File: src/rtl/spi_master_arb.sv
// SPI master shared by NUM_REQ requesters through a round-robin arbiter.
// One DATA_W frame per grant, full duplex, response tagged with the requester index.
module spi_master_arb #(
  parameter int NUM_REQ = 2,
  parameter int DATA_W  = 16,
  parameter int CPOL    = 0,
  parameter int CPHA    = 0,
  parameter int CLK_DIV = 4,
  parameter int GAP     = 2,
  parameter int ID_W    = (NUM_REQ > 1) ? $clog2(NUM_REQ) : 1
) (
  input  logic                       clk_i,
  input  logic                       rstn_i,
  input  logic [NUM_REQ-1:0]         req_valid_i,
  input  logic [NUM_REQ*DATA_W-1:0]  req_data_i,
  output logic [NUM_REQ-1:0]         req_ready_o,
  output logic                       rsp_valid_o,
  output logic [ID_W-1:0]            rsp_id_o,
  output logic [DATA_W-1:0]          rsp_data_o,
  output logic                       busy_o,
  output logic                       sclk_o,
  output logic                       mosi_o,
  input  logic                       miso_i,
  output logic [NUM_REQ-1:0]         ss_no
);

  localparam int LAST_HP  = 2*DATA_W - 1;
  localparam int HC_W     = $clog2(2*DATA_W);
  // IDLE always spends one cycle before a grant, so it counts as part of the gap
  localparam int GAP_CYC  = GAP*CLK_DIV - 1;
  localparam int GAP_LAST = (GAP_CYC > 0) ? GAP_CYC - 1 : 0;
  localparam int CNT_W    = $clog2(GAP*CLK_DIV + CLK_DIV) + 1;

  typedef enum logic [2:0] {S_IDLE, S_SETUP, S_SHIFT, S_HOLD, S_GAP} state_t;

  state_t            state, state_nxt;
  logic [CNT_W-1:0]  cnt;
  logic [HC_W-1:0]   hcnt;
  logic [ID_W-1:0]   ptr, win, id;
  logic              found, fire, tick, frame_end;
  logic              lead_edge, trail_edge, last_trail, sample, shift_out;
  logic [DATA_W-1:0] win_data, tx_sr, rx_sr;

  always_comb begin
    found = 1'b0;
    win   = '0;
    for (int k = 0; k < NUM_REQ; k++) begin
      if (!found && req_valid_i[(int'(ptr) + k) % NUM_REQ]) begin
        found = 1'b1;
        win   = ID_W'((int'(ptr) + k) % NUM_REQ);
      end
    end
  end

  assign win_data    = req_data_i[int'(win)*DATA_W +: DATA_W];
  assign req_ready_o = (state == S_IDLE && found && rstn_i) ? (NUM_REQ'(1) << win) : '0;
  assign fire        = |req_ready_o;
  assign busy_o      = (state != S_IDLE);

  // Half-period timer; SETUP expiry is sclk edge 1, SHIFT expiries are edges 2..2*DATA_W
  assign tick       = (cnt == CNT_W'(CLK_DIV - 1));
  assign frame_end  = (state == S_HOLD) && tick;
  assign lead_edge  = (state == S_SETUP && tick) ||
                      (state == S_SHIFT && tick && hcnt != HC_W'(LAST_HP) && hcnt[0]);
  assign trail_edge = (state == S_SHIFT) && tick && hcnt != HC_W'(LAST_HP) && !hcnt[0];
  assign last_trail = trail_edge && (hcnt == HC_W'(LAST_HP - 1));
  assign sample     = (CPHA != 0) ? trail_edge : lead_edge;
  assign shift_out  = (CPHA != 0) ? lead_edge : (trail_edge && !last_trail);

  always_comb begin
    state_nxt = state;
    case (state)
      S_IDLE:  if (fire) state_nxt = S_SETUP;
      S_SETUP: if (tick) state_nxt = S_SHIFT;
      S_SHIFT: if (tick && hcnt == HC_W'(LAST_HP)) state_nxt = S_HOLD;
      S_HOLD:  if (tick) state_nxt = (GAP_CYC == 0) ? S_IDLE : S_GAP;
      S_GAP:   if (cnt == CNT_W'(GAP_LAST)) state_nxt = S_IDLE;
      default: state_nxt = S_IDLE;
    endcase
  end

  always_ff @(posedge clk_i or negedge rstn_i) begin
    if (!rstn_i) begin
      state       <= S_IDLE;
      cnt         <= '0;
      hcnt        <= '0;
      ptr         <= '0;
      id          <= '0;
      sclk_o      <= 1'(CPOL);
      mosi_o      <= 1'b0;
      ss_no       <= '1;
      rsp_valid_o <= 1'b0;
      rsp_id_o    <= '0;
      rsp_data_o  <= '0;
    end else begin
      state <= state_nxt;
      if (state_nxt != state || state == S_IDLE || (tick && state != S_GAP))
        cnt <= '0;
      else
        cnt <= cnt + CNT_W'(1);
      if (state == S_SETUP)
        hcnt <= '0;
      else if (state == S_SHIFT && tick)
        hcnt <= hcnt + HC_W'(1);
      if (lead_edge || trail_edge)
        sclk_o <= ~sclk_o;
      rsp_valid_o <= frame_end;
      if (fire) begin
        id    <= win;
        ptr   <= ID_W'((int'(win) + 1) % NUM_REQ);
        ss_no <= ~(NUM_REQ'(1) << win);
        if (CPHA == 0)
          mosi_o <= win_data[DATA_W-1];
      end else if (shift_out) begin
        mosi_o <= tx_sr[DATA_W-1];
      end
      if (frame_end) begin
        ss_no      <= '1;
        mosi_o     <= 1'b0;
        rsp_id_o   <= id;
        rsp_data_o <= rx_sr;
      end
    end
  end

  // Shift registers carry only data; every frame fully overwrites them
  always_ff @(posedge clk_i) begin
    if (fire)
      tx_sr <= (CPHA != 0) ? win_data : (win_data << 1);
    else if (shift_out)
      tx_sr <= tx_sr << 1;
    if (sample)
      rx_sr <= {rx_sr[DATA_W-2:0], miso_i};
  end

endmodule
File: config.mk
export PLATFORM = asap7
export DESIGN_NAME = spi_master_arb
export DESIGN_NICKNAME = d
export VERILOG_FILES = /design/src/rtl/spi_master_arb.sv
export SDC_FILE = /design/constraint.sdc
export NUM_CORES = 1
export LEC_CHECK = 0
export BUFFER_PORTS_ARGS = -buffer_cell BUFx2_ASAP7_75t_R
export CAP_MARGIN = 20
export CORE_UTILIZATION = 47
export CORNER = WC
export DETAILED_ROUTE_END_ITERATION = 7
export PLACE_DENSITY_LB_ADDON = 0.12
export SLEW_MARGIN = 20
export SYNTH_ARGS = -nofsm -noshare
export SYNTH_HDL_FRONTEND = slang
export SYNTH_SLANG_ARGS = --single-unit
File: constraint.sdc
# times in ps, capacitances in fF
create_clock -name clk_i -period 476 [get_ports clk_i]
set_input_delay 47.6 -clock clk_i [delete_from_list [all_inputs] [get_ports clk_i]]
set_output_delay 47.6 -clock clk_i [all_outputs]
set_load 2 [all_outputs]
# Word-level counts from Yosys, hierarchy flattened
# Cells that the tools add are included.
totals:
  regBits: 68
  latch_bits: 0
  ramBits: 0
  romBits: 0
  inputBits: 37
  output_inout_bits: 25
  wordCells: 88
  n_memories: 0
classes:
  add_sub_neg: 4
  n_mul: 0
  div_mod_pow: 0
  magnitude_cmp: 2
  n_eq_ne: 11
  shifts: 2
  mux: 26
  n_bitwise: 3
  n_reduce_logical: 27
op_table:
  columns: ["operator", "n"]
  rows:
  - ["$mux 16", 2]
  - ["$shiftx 32x6->16", 1]
  - ["$mux 3", 5]
  - ["$mux 5", 3]
  - ["$pmux 3 s5", 1]
  - ["$logic_and 1x1->1", 13]
  - ["$mux 1", 12]
  - ["$add 5x1->5 const B", 2]
  - ["$eq 5x5->1 const B", 2]
  - ["$eq 3x2->1 const B", 2]
  - ["$mux 2", 3]
  - ["$reduce_bool 2->1", 3]
  - ["$reduce_bool 3->1", 2]
  - ["$eq 5x2->1 const B", 1]
  - ["$eq 5x3->1 const B", 1]
  - ["$ne 5x5->1 const B", 1]
  - ["$logic_or 1x1->1", 4]
  - ["$eq 3x1->1 const B", 1]
  - ["$eq 3x3->1 const B", 1]
  - ["$logic_not 1->1", 3]
  - ["$logic_not 3->1", 1]
  - ["$lt 2x3->1 const B", 1]
  - ["$ne 3x3->1", 1]
  - ["$ne 3x3->1 const B", 1]
  - ["7 further kinds", 8]

# Logic depth before layout (Yosys ltp)
# Gate-level depths: netlist (run 1).
logic_depth:
  word_depth: 17
  depth_mapped: 7
  mapped_depth_nobuf: 4

# Least setup slack after synthesis (run 1)
# OpenSTA, ideal clock, no wires.
synth_timing:
  path_kind: "flip-flop to flip-flop"
  start: "reg cnt[0]"
  end: "reg tx_sr[10]"
  arrival_ps: 424.8
  t_required_ps: 447.4
  path_slack_ps: 22.6
  path_stages_with_launch: 7
  synth_period_minus_slack_ps: 453.4
  path_cell_list: "DFFASRHQNx1 OR2x6 OR5x1 BUFx6f OAI21x1 BUFx6f AO31x2"
synth_between:
  elab_chain_len: 8
synth_rtl:
  columns: ["item", "line_no", "rtl"]
  rows:
  - ["from (decl)", "37", "logic [CNT_W-1:0] cnt;"]
  - ["from (signal assigned)", "100", "cnt <= cnt + CNT_W'(1);"]
  - ["$eq 5x2->1 (*)", "61", "assign tick = (cnt == CNT_W'(CLK_DIV - 1));"]
  - ["$logic_and 1x1->1 (*) (3 in series)", "65", "assign trail_edge = (state == S_SHIFT) && tick && hcnt != HC_W'(LAST_HP) && !hcnt[0];"]
  - ["$logic_and 1x1->1", "66", "assign last_trail = trail_edge && (hcnt == HC_W'(LAST_HP - 1));"]
  - ["$logic_not 1->1", "68", "assign shift_out = (CPHA != 0) ? lead_edge : (trail_edge && !last_trail);"]
  - ["$logic_and 1x1->1 (*)", "68", null]
  - ["$reduce_bool 2->1 (no line) (*)", null, null]
  - ["to (signal assigned)", "129", "tx_sr <= (CPHA != 0) ? win_data : (win_data << 1);"]
  - ["to (signal assigned)", "131", "tx_sr <= tx_sr << 1;"]
  - ["to (decl)", "42", "logic [DATA_W-1:0] win_data, tx_sr, rx_sr;"]
# Mark *: on every way between the ends. The rest lies on a longest branch, timed or not.
# A chain may end at the register's enable or synchronous reset.

# Worst setup path in the final report (run 1)
layout_timing:
  start: "reg state[1]"
  end: "out req_ready_o[1]"
layout_between:
  elab_chain_len: 4
layout_rtl:
  columns: ["item", "line_no", "rtl"]
  rows:
  - ["from (decl)", "36", "state_t state, state_nxt;"]
  - ["from (signal assigned)", "96", "state <= state_nxt;"]
  - ["$logic_not 3->1", "56", "assign req_ready_o = (state == S_IDLE && found && rstn_i) ? (NUM_REQ'(1) << win) : '0;"]
  - ["$logic_and 1x1->1 (2 in series)", "56", null]
  - ["$mux 2", "56", null]
  - ["to (decl)", "16", "output logic [NUM_REQ-1:0] req_ready_o,"]
# Every way passes these cells.

==> results.sh, run 1 <==
export IMPL_clk_latency_ps=91
export IMPL_synth_compound_area_share_pct=32.6
export IMPL_synth_area_leader_cell="DFFASRHQNx1"
export IMPL_synthesis_area_um2=54.8
export IMPL_layoutNonFillerInstCount=575
export IMPL_crit_fanout=17
export IMPL_period_share_pct=96.2
export IMPL_pwr_density_cell_nw_per_um2=10000
export IMPL_vias=3888
export IMPL_crit_required_ps=428
export IMPL_wl_per_cell_um=1.74
export IMPL_drv_cap=0
export IMPL_cts_root_buffer="BUFx4"
export IMPL_cts_made_buffers=9
export IMPL_vdd_drop_max_mv=4.59
export IMPL_power_mw=0.653
export IMPL_ys_warn_count=1
export IMPL_finalSetupViolations=0
export IMPL_tns_ps=0
export IMPL_p_int_mw=0.432
export IMPL_track_usage_pct=7.90
export IMPL_start_util_pct=48.4
export IMPL_end_kind="output pin"
export IMPL_maxSlewHeadroom_pct=35.8
export IMPL_htree_num_levels=3
export IMPL_grt_pass1_vias=3608
export IMPL_postRouteWirelength_um=1000
export IMPL_final_common_cell="BUFx2"
export IMPL_synth_area_per_cell_um2=0.142
export IMPL_final_nets=529
export IMPL_yosys_area_share_simple_pct=15.0
export IMPL_dp_cells=552
export IMPL_status="finished, final reports clean"
export IMPL_drt_initial_drc_count=97
export IMPL_final_setup_skew_ps=5.60
export IMPL_tightest_slew_ps=205
export IMPL_yosysSeqAreaShare_pct=42.1
export IMPL_rr_worst_depth=6
export IMPL_layout_common_cells="81 x BUFx2, 53 x INVx1, 48 x OA211x2"
export IMPL_switching_share_pct=33.8
export IMPL_synthTopCellsByArea="DFFASRHQNx1 26%, DFFHQNx1 17%, OA211x2 10%"
export IMPL_hold_worst_slack_ps=5.30
export IMPL_grt_pass1_wl_um=1680
export IMPL_clk_path_buf_depth=2
export IMPL_pwr_share_clk_pct=19.0
export IMPL_gp_congestion=0.527
export IMPL_hold_violations=0
export IMPL_fmax_mhz=2180
export IMPL_rsz0062_at_grt="no"
export IMPL_grt_max_degree=30
export IMPL_nFillCells=616
export IMPL_clock_sinks=68
export IMPL_synthXorXnorAreaFrac_pct=1.46
export IMPL_finalCriticalPeriod_ps=458
export IMPL_die_y_um=12.8
export IMPL_grt_overflow_total=0
export IMPL_seq_power_share_pct=35.3
export IMPL_n_antenna_cell=0
export IMPL_drive_above_1_share_pct=45.9
export IMPL_area_growth_pct=18.8
export IMPL_drtPass1Iterations=4
export IMPL_die_w_um=12.8
export IMPL_viasPerCell=6.76
export IMPL_coreArea_um2=113
export IMPL_cts_tree="built"
export IMPL_pwr_share_comb_pct=45.8
export IMPL_synth_distinct_cells=33
export IMPL_hp_class="in2async"
export IMPL_p_leak_nw=688
export IMPL_final_util_pct=57.5
export IMPL_post_route_drc_count=0
export IMPL_dp_hpwl_um=726
export IMPL_syn_inst=386
export IMPL_dieArea_um2=164
export IMPL_fp_row_count=39
export IMPL_clk_pin_slew_worst_paths_ps=34
export IMPL_antenna_left=0
export IMPL_crit_type="reg2out"
export IMPL_ys_ff_latch=68
export IMPL_synth_adder_area_share_pct=0
export IMPL_cp_arrival_ps=410
export IMPL_portBuffers=61
export IMPL_p_sw_mw=0.221
export IMPL_synth_top_area_share_pct=25.6
export IMPL_slew_violations=0
export IMPL_synth_comb_area_leader="compound AO/OA/AOI/OAI gates"
export IMPL_cp_start_kind="flip-flop"
export IMPL_io_pins=62
routing by layer:
layer  global-route usage [%]  vias to the layer above  routed length [um]
M1                          -                     1525                   -
M5                       3.36                        0                  47
M6                          0                        0                   0
M7                          0                        -                   0
M2                       19.2                     2109                 398
M4                       2.74                       45                 101
M3                       13.9                      209                 457
per-stage QoR:
| stage | cell area, um^2 | setup WS, ps |
|---|---|---|
| finish | 65.1 | 18.3 |
| global route | 65.1 | 1.01 |
| CTS | 65.0 | 1.20 |
| detailed placement | 62.1 | 53.6 |
| global placement | 62.1 | 60.2 |
| floorplan | 56.3 | 22.6 |
power groups by stage:
stage / Combinational [mW] / Sequential (mW) / Clock (mW)
floorplan: 0.249 / 0.234 / 0
global placement: 0.289 / 0.238 / 0
detailed placement: 0.292 / 0.239 / 0
CTS: 0.300 / 0.231 / 0.126
global route: 0.316 / 0.234 / 0.131
finish: 0.299 / 0.230 / 0.124
registers in the layout, indices dropped and copies added, names as in the netlist, 2 cells and up:
signal	count
rsp_data_o	16
rx_sr	16
tx_sr	15
cnt	5
hcnt	5
state	3
ss_no	2
synthesized netlist by cell type:
| cell | number |
|---|---|
| TIEHIx1 | 1 |
| BUFx5 | 2 |
| AO31x2 | 16 |
| AO22x2 | 1 |
| NAND2x1 | 9 |
| OR2x2 | 1 |
| OR2x6 | 1 |
| AOI21x1 | 33 |
| AND5x1 | 3 |
| AND2x2 | 31 |
| BUFx2 | 17 |
| OA211x2 | 48 |
| OR5x2 | 3 |
| AO21x1 | 18 |
| DFFASRHQNx1 | 37 |
| AND4x1 | 1 |
| INVx1 | 53 |
| AO221x1 | 2 |
| AOI22x1 | 1 |
| OR3x1 | 19 |
| XNOR2x2 | 3 |
| OAI21x1 | 4 |
| OR4x1 | 2 |
| OR5x1 | 1 |
| DFFHQNx1 | 31 |
| AND3x1 | 11 |
| BUFx6f | 3 |
| NOR2x1 | 6 |
| NAND3x1 | 1 |
| BUFx3 | 6 |
| OA31x2 | 1 |
| XOR2x2 | 2 |
| OA21x2 | 18 |
worst max-delay path, cell delays in order (launching register included):
cell and delay, ps:
DFFASRHQNx1 94, AND3x1 49, BUFx3 53, AND2x2 40, AND2x2 41, BUFx2 38
cell families (layout without fill, tap and decap cells):
kind of cell              Yosys count  in the layout
xor gates and xnor gates            5              5
buffers and inverters              81            156
DFF                                68             68
other                               1             37
AOI/OAI and AO/OA                 142            142
and+or+nand+nor                    89             89
path summary, 6_finish.rpt:
check | slack [ps] | end | start
max | 18 | req_ready_o[1] | state[1]$_DFF_PN0_
min | 5 | cnt[1]$_DFF_PN0_ | rstn_i
max reg2reg | 19 | tx_sr[1]$_SDFFCE_PN0P_ | cnt[0]$_DFF_PN0_
min reg2reg | 79 | rsp_data_o[10]$_DFFE_PN0P_ | rx_sr[10]$_DFFE_PP_
max in group asynchronous | 331 | ss_no[1]$_DFFE_PN1P_ | rstn_i
min in group clk_i | 9 | rx_sr[0]$_DFFE_PP_ | miso_i
final cells by class:
class | count | area, um^2 | area share, %
Clock inverter | 3 | 0.219 | 0.336
Sequential cell | 68 | 23.1 | 35.5
Tap cell | 78 | 2.27 | 3.50
Clock buffer | 13 | 2.20 | 3.38
Multi-Input combinational cell | 236 | 26.9 | 41.3
Inverter | 53 | 2.32 | 3.56
Tie cell | 37 | 1.62 | 2.49
Timing Repair Buffer | 87 | 6.46 | 9.93
what timing repair did:
item	CTS	global route
hold buffers	4	0
gates resized for setup	0	1
setup buffers	3	0
endpoints found under the hold margin	9	0
setup endpoints to repair	2	1
pin swaps	0	0
Note: power is estimated with default switching activity, not from simulation.
==> run 2, diff against run 1 <==
--- a/config.mk
+++ b/config.mk
@@ -5,6 +5,7 @@
 export SDC_FILE = /design/constraint.sdc
 export NUM_CORES = 1
 export LEC_CHECK = 0
+export ABC_AREA = 1
 export BUFFER_PORTS_ARGS = -buffer_cell BUFx2_ASAP7_75t_R
 export CAP_MARGIN = 20
 export CORE_UTILIZATION = 47
==> run 2 against run 1 <==
Against the previous run: sequential power down 53%; cell area increased by 9.5%; final cell count increased by 11%; highest routed layer unchanged; global-route usage decreased by 0.70 points; synthesized cell count rose by 14%; via count fell by 2.7%; area after synthesis grew 9.6%; sequential share of layout area is 3.1 points lower; critical path type unchanged; largest power group is now clock; worst setup slack got worse by 4.8 ps; worst hold slack improved by 2.5 ps; count of clock-buffer cells in the layout up 2; register-to-register slack better by 2 ps.
==> results.sh, run 2 <==
export IMPL_die_y_um=13.3
export IMPL_final_setup_skew_ps=6.55
export IMPL_vias=3784
export IMPL_postRouteWirelength_um=991
export IMPL_yosysMostFrequentCell="NAND2x1"
export IMPL_switching_share_pct=23.7
export IMPL_rsz0062_at_grt="yes"
export IMPL_register_area_um2=23.1
export IMPL_post_route_drc_count=0
export IMPL_clk_path_buf_depth=2
export IMPL_cts_root_buffer="BUFx4"
export IMPL_synth_area_leader_cell="DFFASRHQNx1"
export IMPL_clk_latency_ps=91
export IMPL_coreArea_um2=124
export IMPL_period_share_pct=97.2
export IMPL_track_usage_pct=7.20
export IMPL_portBuffers=61
export IMPL_synthTopCellsByArea="DFFASRHQNx1 23%, DFFHQNx1 15%, NAND2x1 9.9%"
export IMPL_vdd_drop_max_mv=2.05
export IMPL_clock_sinks=68
export IMPL_rr_worst_depth=7
export IMPL_antenna_left=0
export IMPL_rr_startpoint="state[2]$_DFF_PN0_"
export IMPL_final_common_cell="BUFx2"
export IMPL_finalSetupViolations=0
export IMPL_drv_cap=0
export IMPL_ys_warn_count=1
export IMPL_die_w_um=13.3
export IMPL_maxSlewHeadroom_pct=43.1
export IMPL_tns_ps=0
export IMPL_yosysSeqAreaShare_pct=38.4
export IMPL_crit_required_ps=428
export IMPL_hold_violations=0
export IMPL_status="finished, final reports clean"
export IMPL_drtPass1Iterations=3
export IMPL_layout_common_cells="76 x BUFx2, 67 x NAND2x1, 64 x INVx1"
export IMPL_pwr_share_comb_pct=9.1
export IMPL_yosys_most_used_dff="DFFASRHQNx1"
export IMPL_cp_arrival_ps=415
export IMPL_dieArea_um2=177
export IMPL_grt_max_degree=38
export IMPL_cts_made_buffers=9
export IMPL_seq_power_share_pct=42.4
export IMPL_p_leak_nw=835
export IMPL_slew_violations=0
export IMPL_dp_hpwl_um=750
export IMPL_p_int_mw=0.194
export IMPL_end_kind="output pin"
export IMPL_grt_overflow_total=0
export IMPL_crit_fanout=17
export IMPL_wl_per_cell_um=1.55
export IMPL_grt_pass1_vias=3673
export IMPL_cts_tree="built"
export IMPL_synth_distinct_cells=32
export IMPL_cp_start_kind="flip-flop"
export IMPL_viasPerCell=5.91
export IMPL_io_pins=62
export IMPL_drive_above_1_share_pct=29.7
export IMPL_start_util_pct=48.3
export IMPL_clk_pin_slew_worst_paths_ps=32
export IMPL_fmax_mhz=2160
export IMPL_drt_initial_drc_count=49
export IMPL_nFillCells=644
export IMPL_n_antenna_cell=0
export IMPL_finalCriticalPeriod_ps=463
export IMPL_startpoint="state[2]$_DFF_PN0_"
export IMPL_gp_congestion=0.546
export IMPL_async_flop_share_pct=54.4
export IMPL_fin_area_um2=71.2
export IMPL_synthesis_area_um2=60.0
export IMPL_hold_worst_slack_ps=7.81
export IMPL_area_growth_pct=18.7
export IMPL_synth_commonest_cells="68 x NAND2x1, 64 x INVx1, 37 x DFFASRHQNx1, 37 x OAI21x1"
export IMPL_pwr_share_clk_pct=48.6
export IMPL_p_sw_mw=0.0605
export IMPL_ys_ff_latch=68
export IMPL_synth_top_area_share_pct=23.4
export IMPL_hp_class="in2async"
export IMPL_place_area_um2=68.1
export IMPL_multiInputGateArea_um2=31.6
export IMPL_tightest_slew_ps=182
export IMPL_crit_type="reg2out"
export IMPL_pwr_density_cell_nw_per_um2=3590
export IMPL_synth_area_per_cell_um2=0.136
export IMPL_final_nets=590
export IMPL_fp_row_count=41
export IMPL_largestRegisters="rsp_data_o: 16 flops, rx_sr: 16 flops, tx_sr: 15 flops"
export IMPL_grt_pass1_wl_um=1670
export IMPL_htree_num_levels=3
export IMPL_syn_inst=441
==> run 2: cell types whose count changed after synthesis, sizes merged, moves of 26 or more <==
cell and delta:
OA211 -48, OAI21 +33, AOI21 -27, NOR2 +26
NAND3 +34, NAND2 +84
==> run 2: metal layers <==
metal / wire, um / vias to the layer above / track usage, %
M7: 0 / - / 0
M6: 0 / 0 / 0
M5: 39 / 0 / 3.15
M4: 56 / 38 / 1.72
M3: 475 / 141 / 14.0
M2: 419 / 2051 / 16.6
M1: - / 1554 / -
==> run 2: final timing paths <==
check	slack [ps]	end
max	13	req_ready_o[0]
min	8	mosi_o$_DFFE_PN0P_
max reg2reg	21	tx_sr[7]$_DFFE_PP_
min reg2reg	88	id$_DFFE_PN0P_
max in group asynchronous	372	ss_no[1]$_DFFE_PN1P_
min in group clk_i	14	tx_sr[1]$_SDFFCE_PN0P_
==> run 2: timing repair <==
action / in CTS / in global routing
pin swaps: 1 / 1
hold endpoints to repair: 2 / 0
hold buffers: 3 / 0
resized for setup: 6 / 3
endpoints found under the setup margin: 2 / 2
cloned: 0 / 0
setup buffers: 3 / 0
==> run 2: final cells by class <==
type                            count  area share, %
Multi-Input combinational cell    282           44.3
Sequential cell                    68           32.4
Timing Repair Buffer               86           9.79
Inverter                           69           4.46
Tap cell                           82           3.36
Clock buffer                       15           3.30
Tie cell                           37           2.27
Clock inverter                      1          0.102
==> run 2: through the flow <==
| step | cells | setup slack (ps) | utilization (%) | power (mW) |
|---|---|---|---|---|
| 2_1_floorplan | 477 | 30.3 | - | 0.128 |
| 3_3_place_gp | 618 | 24.4 | 54.7 | 0.134 |
| 3_5_place_dp | 618 | 15.1 | 54.7 | 0.135 |
| 4_1_cts | 640 | 0.485 | 57.1 | 0.258 |
| 5_1_grt | 640 | -1.36 | 57.3 | 0.263 |
| 6_report | 640 | 13.5 | 57.3 | 0.256 |
==> run 2: cell families (layout without fill, tap and decap cells) <==
family                 after synthesis  count (layout)  synth area share, %
AND/OR/NAND/NOR                    206             206                 38.4
buffers and inverters               90             171                 9.18
AO/OA/AOI/OAI                       72              72                 12.9
flip-flops                          68              68                 38.4
XOR/XNOR                             4               4                 1.07
other                                1              37               0.0729
==> run 2: worst max-delay path, cell delays in order (launching register included) <==
cell and delay, ps:
DFFASRHQNx1 115, NAND3x2 42, NOR2x2 31, BUFx10 50
AND2x4 43, BUFx2 36
==> run 2: power by group through the flow <==
stage / clock [mW] / combinational (mW) / sequential (mW)
floorplan: 0 / 0.0159 / 0.112
global placement: 0 / 0.0226 / 0.112
detailed placement: 0 / 0.0228 / 0.112
CTS: 0.126 / 0.0232 / 0.108
global route: 0.131 / 0.0245 / 0.108
finish: 0.124 / 0.0232 / 0.108
==> run 3, diff against run 2 <==
--- a/config.mk
+++ b/config.mk
@@ -7,9 +7,10 @@
 export LEC_CHECK = 0
 export ABC_AREA = 1
 export BUFFER_PORTS_ARGS = -buffer_cell BUFx2_ASAP7_75t_R
-export CAP_MARGIN = 20
-export CORE_UTILIZATION = 47
+export CAP_MARGIN = 10
+export CORE_UTILIZATION = 40
 export CORNER = WC
+export CTS_BUF_LIST = BUFx4_ASAP7_75t_R BUFx8_ASAP7_75t_R
 export DETAILED_ROUTE_END_ITERATION = 7
 export PLACE_DENSITY_LB_ADDON = 0.12
 export SLEW_MARGIN = 20
==> run 3 against run 2 <==
Against the previous run: largest cell class unchanged; sequential power is essentially flat; global-route usage shrank 0.69 points; non-clock buffer count grew 10; largest power group is now sequential cells; combinational power is essentially flat.
==> results.sh, run 3 (synthesized netlist as in run 2, its figures left out) <==
export IMPL_area_growth_pct=19.4
export IMPL_antenna_left=0
export IMPL_htree_num_levels=3
export IMPL_layout_common_cells="82 x BUFx2, 67 x NAND2x1, 64 x INVx1"
export IMPL_postRouteWirelength_um=1030
export IMPL_gp_congestion=0.541
export IMPL_crit_type="reg2out"
export IMPL_fmax_mhz=2190
export IMPL_worstSetupPathDepth=6
export IMPL_coreArea_um2=148
export IMPL_startpoint="state[1]$_DFF_PN0_"
export IMPL_vdd_drop_max_mv=1.12
export IMPL_crit_family="buffers and inverters"
export IMPL_final_common_cell="BUFx2"
export IMPL_wl_per_cell_um=1.57
export IMPL_largestRegisters="rsp_data_o: 16 flops, rx_sr: 16 flops, tx_sr: 15 flops"
export IMPL_crit_required_ps=428
export IMPL_tns_ps=0
export IMPL_crit_fanout=15
export IMPL_io_pins=62
export IMPL_slew_violations=0
export IMPL_post_route_drc_count=0
export IMPL_n_antenna_cell=0
export IMPL_tightest_slew_ps=189
export IMPL_cts_tree="built"
export IMPL_viasPerCell=5.94
export IMPL_finalSetupViolations=0
export IMPL_dieArea_um2=203
export IMPL_p_leak_nw=853
export IMPL_grt_max_degree=38
export IMPL_rr_startpoint="state[1]$_DFF_PN0_"
export IMPL_drt_initial_drc_count=79
export IMPL_hp_class="in2async"
export IMPL_clk_pin_slew_worst_paths_ps=31
export IMPL_start_util_pct=40.5
export IMPL_final_nets=600
export IMPL_period_share_pct=95.9
export IMPL_rr_worst_depth=10
export IMPL_clk_latency_ps=90
export IMPL_grt_overflow_total=0
export IMPL_clk_path_buf_depth=2
export IMPL_rsz0062_at_grt="yes"
export IMPL_cpPeakStageDelay_ps=95
export IMPL_cp_start_kind="flip-flop"
export IMPL_crit_chain="BUFx6f -> NAND3x2 -> NOR2x2 -> BUFx12f -> AND2x4 -> BUFx2"
export IMPL_hold_violations=0
export IMPL_drive_above_1_share_pct=31.0
export IMPL_pre_cts_slack_ps=26.9
export IMPL_clock_sinks=68
export IMPL_status="finished, final reports clean"
export IMPL_layoutNonFillerInstCount=658
export IMPL_end_kind="output pin"
export IMPL_fp_row_count=45
export IMPL_vias=3911
export IMPL_pwr_density_cell_nw_per_um2=3050
export IMPL_portBuffers=61
export IMPL_dp_cells=622
export IMPL_grt_pass1_wl_um=1740
export IMPL_drv_cap=0
export IMPL_fin_ws_ps=19.6
export IMPL_cts_made_buffers=9
export IMPL_final_setup_skew_ps=6.35
export IMPL_register_area_um2=23.1
export IMPL_multiInputGateArea_um2=31.6
export IMPL_cp_arrival_ps=409
export IMPL_drtPass1Iterations=3
export IMPL_cp_num_buf_inv=3
export IMPL_dp_hpwl_um=756
export IMPL_finalCriticalPeriod_ps=456
export IMPL_maxSlewHeadroom_pct=41.0
export IMPL_grt_pass1_vias=3681
export IMPL_nFillCells=815
export IMPL_slowest_stage="DFFASRHQNx1"
export IMPL_die_w_um=14.3
export IMPL_die_y_um=14.3
export IMPL_track_usage_pct=6.51
export IMPL_cts_root_buffer="BUFx4"
-- run 3: changes by cell type in the layout (fill, tap and decap cells not counted), sizes merged --
cell / delta
BUF: +8
INV: +2
-- run 3: worst reg2reg max path, stage by stage, from the launching register on --
cell	delay (ps)
DFFASRHQNx1	95
BUFx6f	41
NAND3x2	33
NOR2x2	37
INVx6	19
BUFx3	57
BUFx6f	53
NAND2x2	17
BUFx10	49
NAND2x1	28
NAND2x1	16
-- run 3: layout make-up --
class | instances | area share [%]
Sequential cell | 68 | 32.2
Inverter | 69 | 4.46
Tie cell | 37 | 2.26
Tap cell | 90 | 3.66
Clock inverter | 3 | 0.264
Multi-Input combinational cell | 282 | 44.1
Timing Repair Buffer | 96 | 11.1
Clock buffer | 13 | 1.95
-- run 3: metal layers --
layer / wire length (um) / global-route usage, %
M7: 0 / 0
M6: 0 / 0
M5: 32 / 2.51
M4: 64 / 1.84
M3: 497 / 12.3
M2: 436 / 15.2
-- run 3: repair_timing --
action	CTS	global route
hold buffers	3	0
hold endpoints to repair	2	0
gates resized for setup	11	4
setup endpoints to repair	2	3
setup buffers	3	14
pin swaps	0	1
-- run 3: stage by stage --
step / hold WS [ps] / utilization (%) / instance area (um^2) / power [mW]
final: 10.4 / 48.3 / 71.7 / 0.219
after global routing: 7.90 / 48.3 / 71.7 / 0.227
after CTS: 10.5 / 47.4 / 70.3 / 0.221
after detailed placement: 88.2 / 45.8 / 67.9 / 0.135
after global placement: 88.4 / 45.8 / 67.9 / 0.135
after floorplan: 4.76 / - / 61.6 / 0.128
-- run 3: power breakdown --
part / internal, mW / switching [mW] / leakage (nW) / total [mW]
registers: 0.107 / 0.00111 / 162 / 0.108
logic: 0.0102 / 0.0124 / 665 / 0.0232
clock network: 0.0423 / 0.0447 / 25.6 / 0.0870
total: 0.160 / 0.0581 / 853 / 0.219
-- run 3: final timing paths --
check                           slack, ps                     end
worst max-delay path                   20          req_ready_o[0]
worst min-delay path                   10        cnt[1]$_DFF_PN0_
worst max register to register         24      mosi_o$_DFFE_PN0P_
worst min register to register         89          id$_DFFE_PN0P_
max in group asynchronous             366    ss_no[0]$_DFFE_PN1P_
min in group clk_i                     13  tx_sr[1]$_SDFFCE_PN0P_
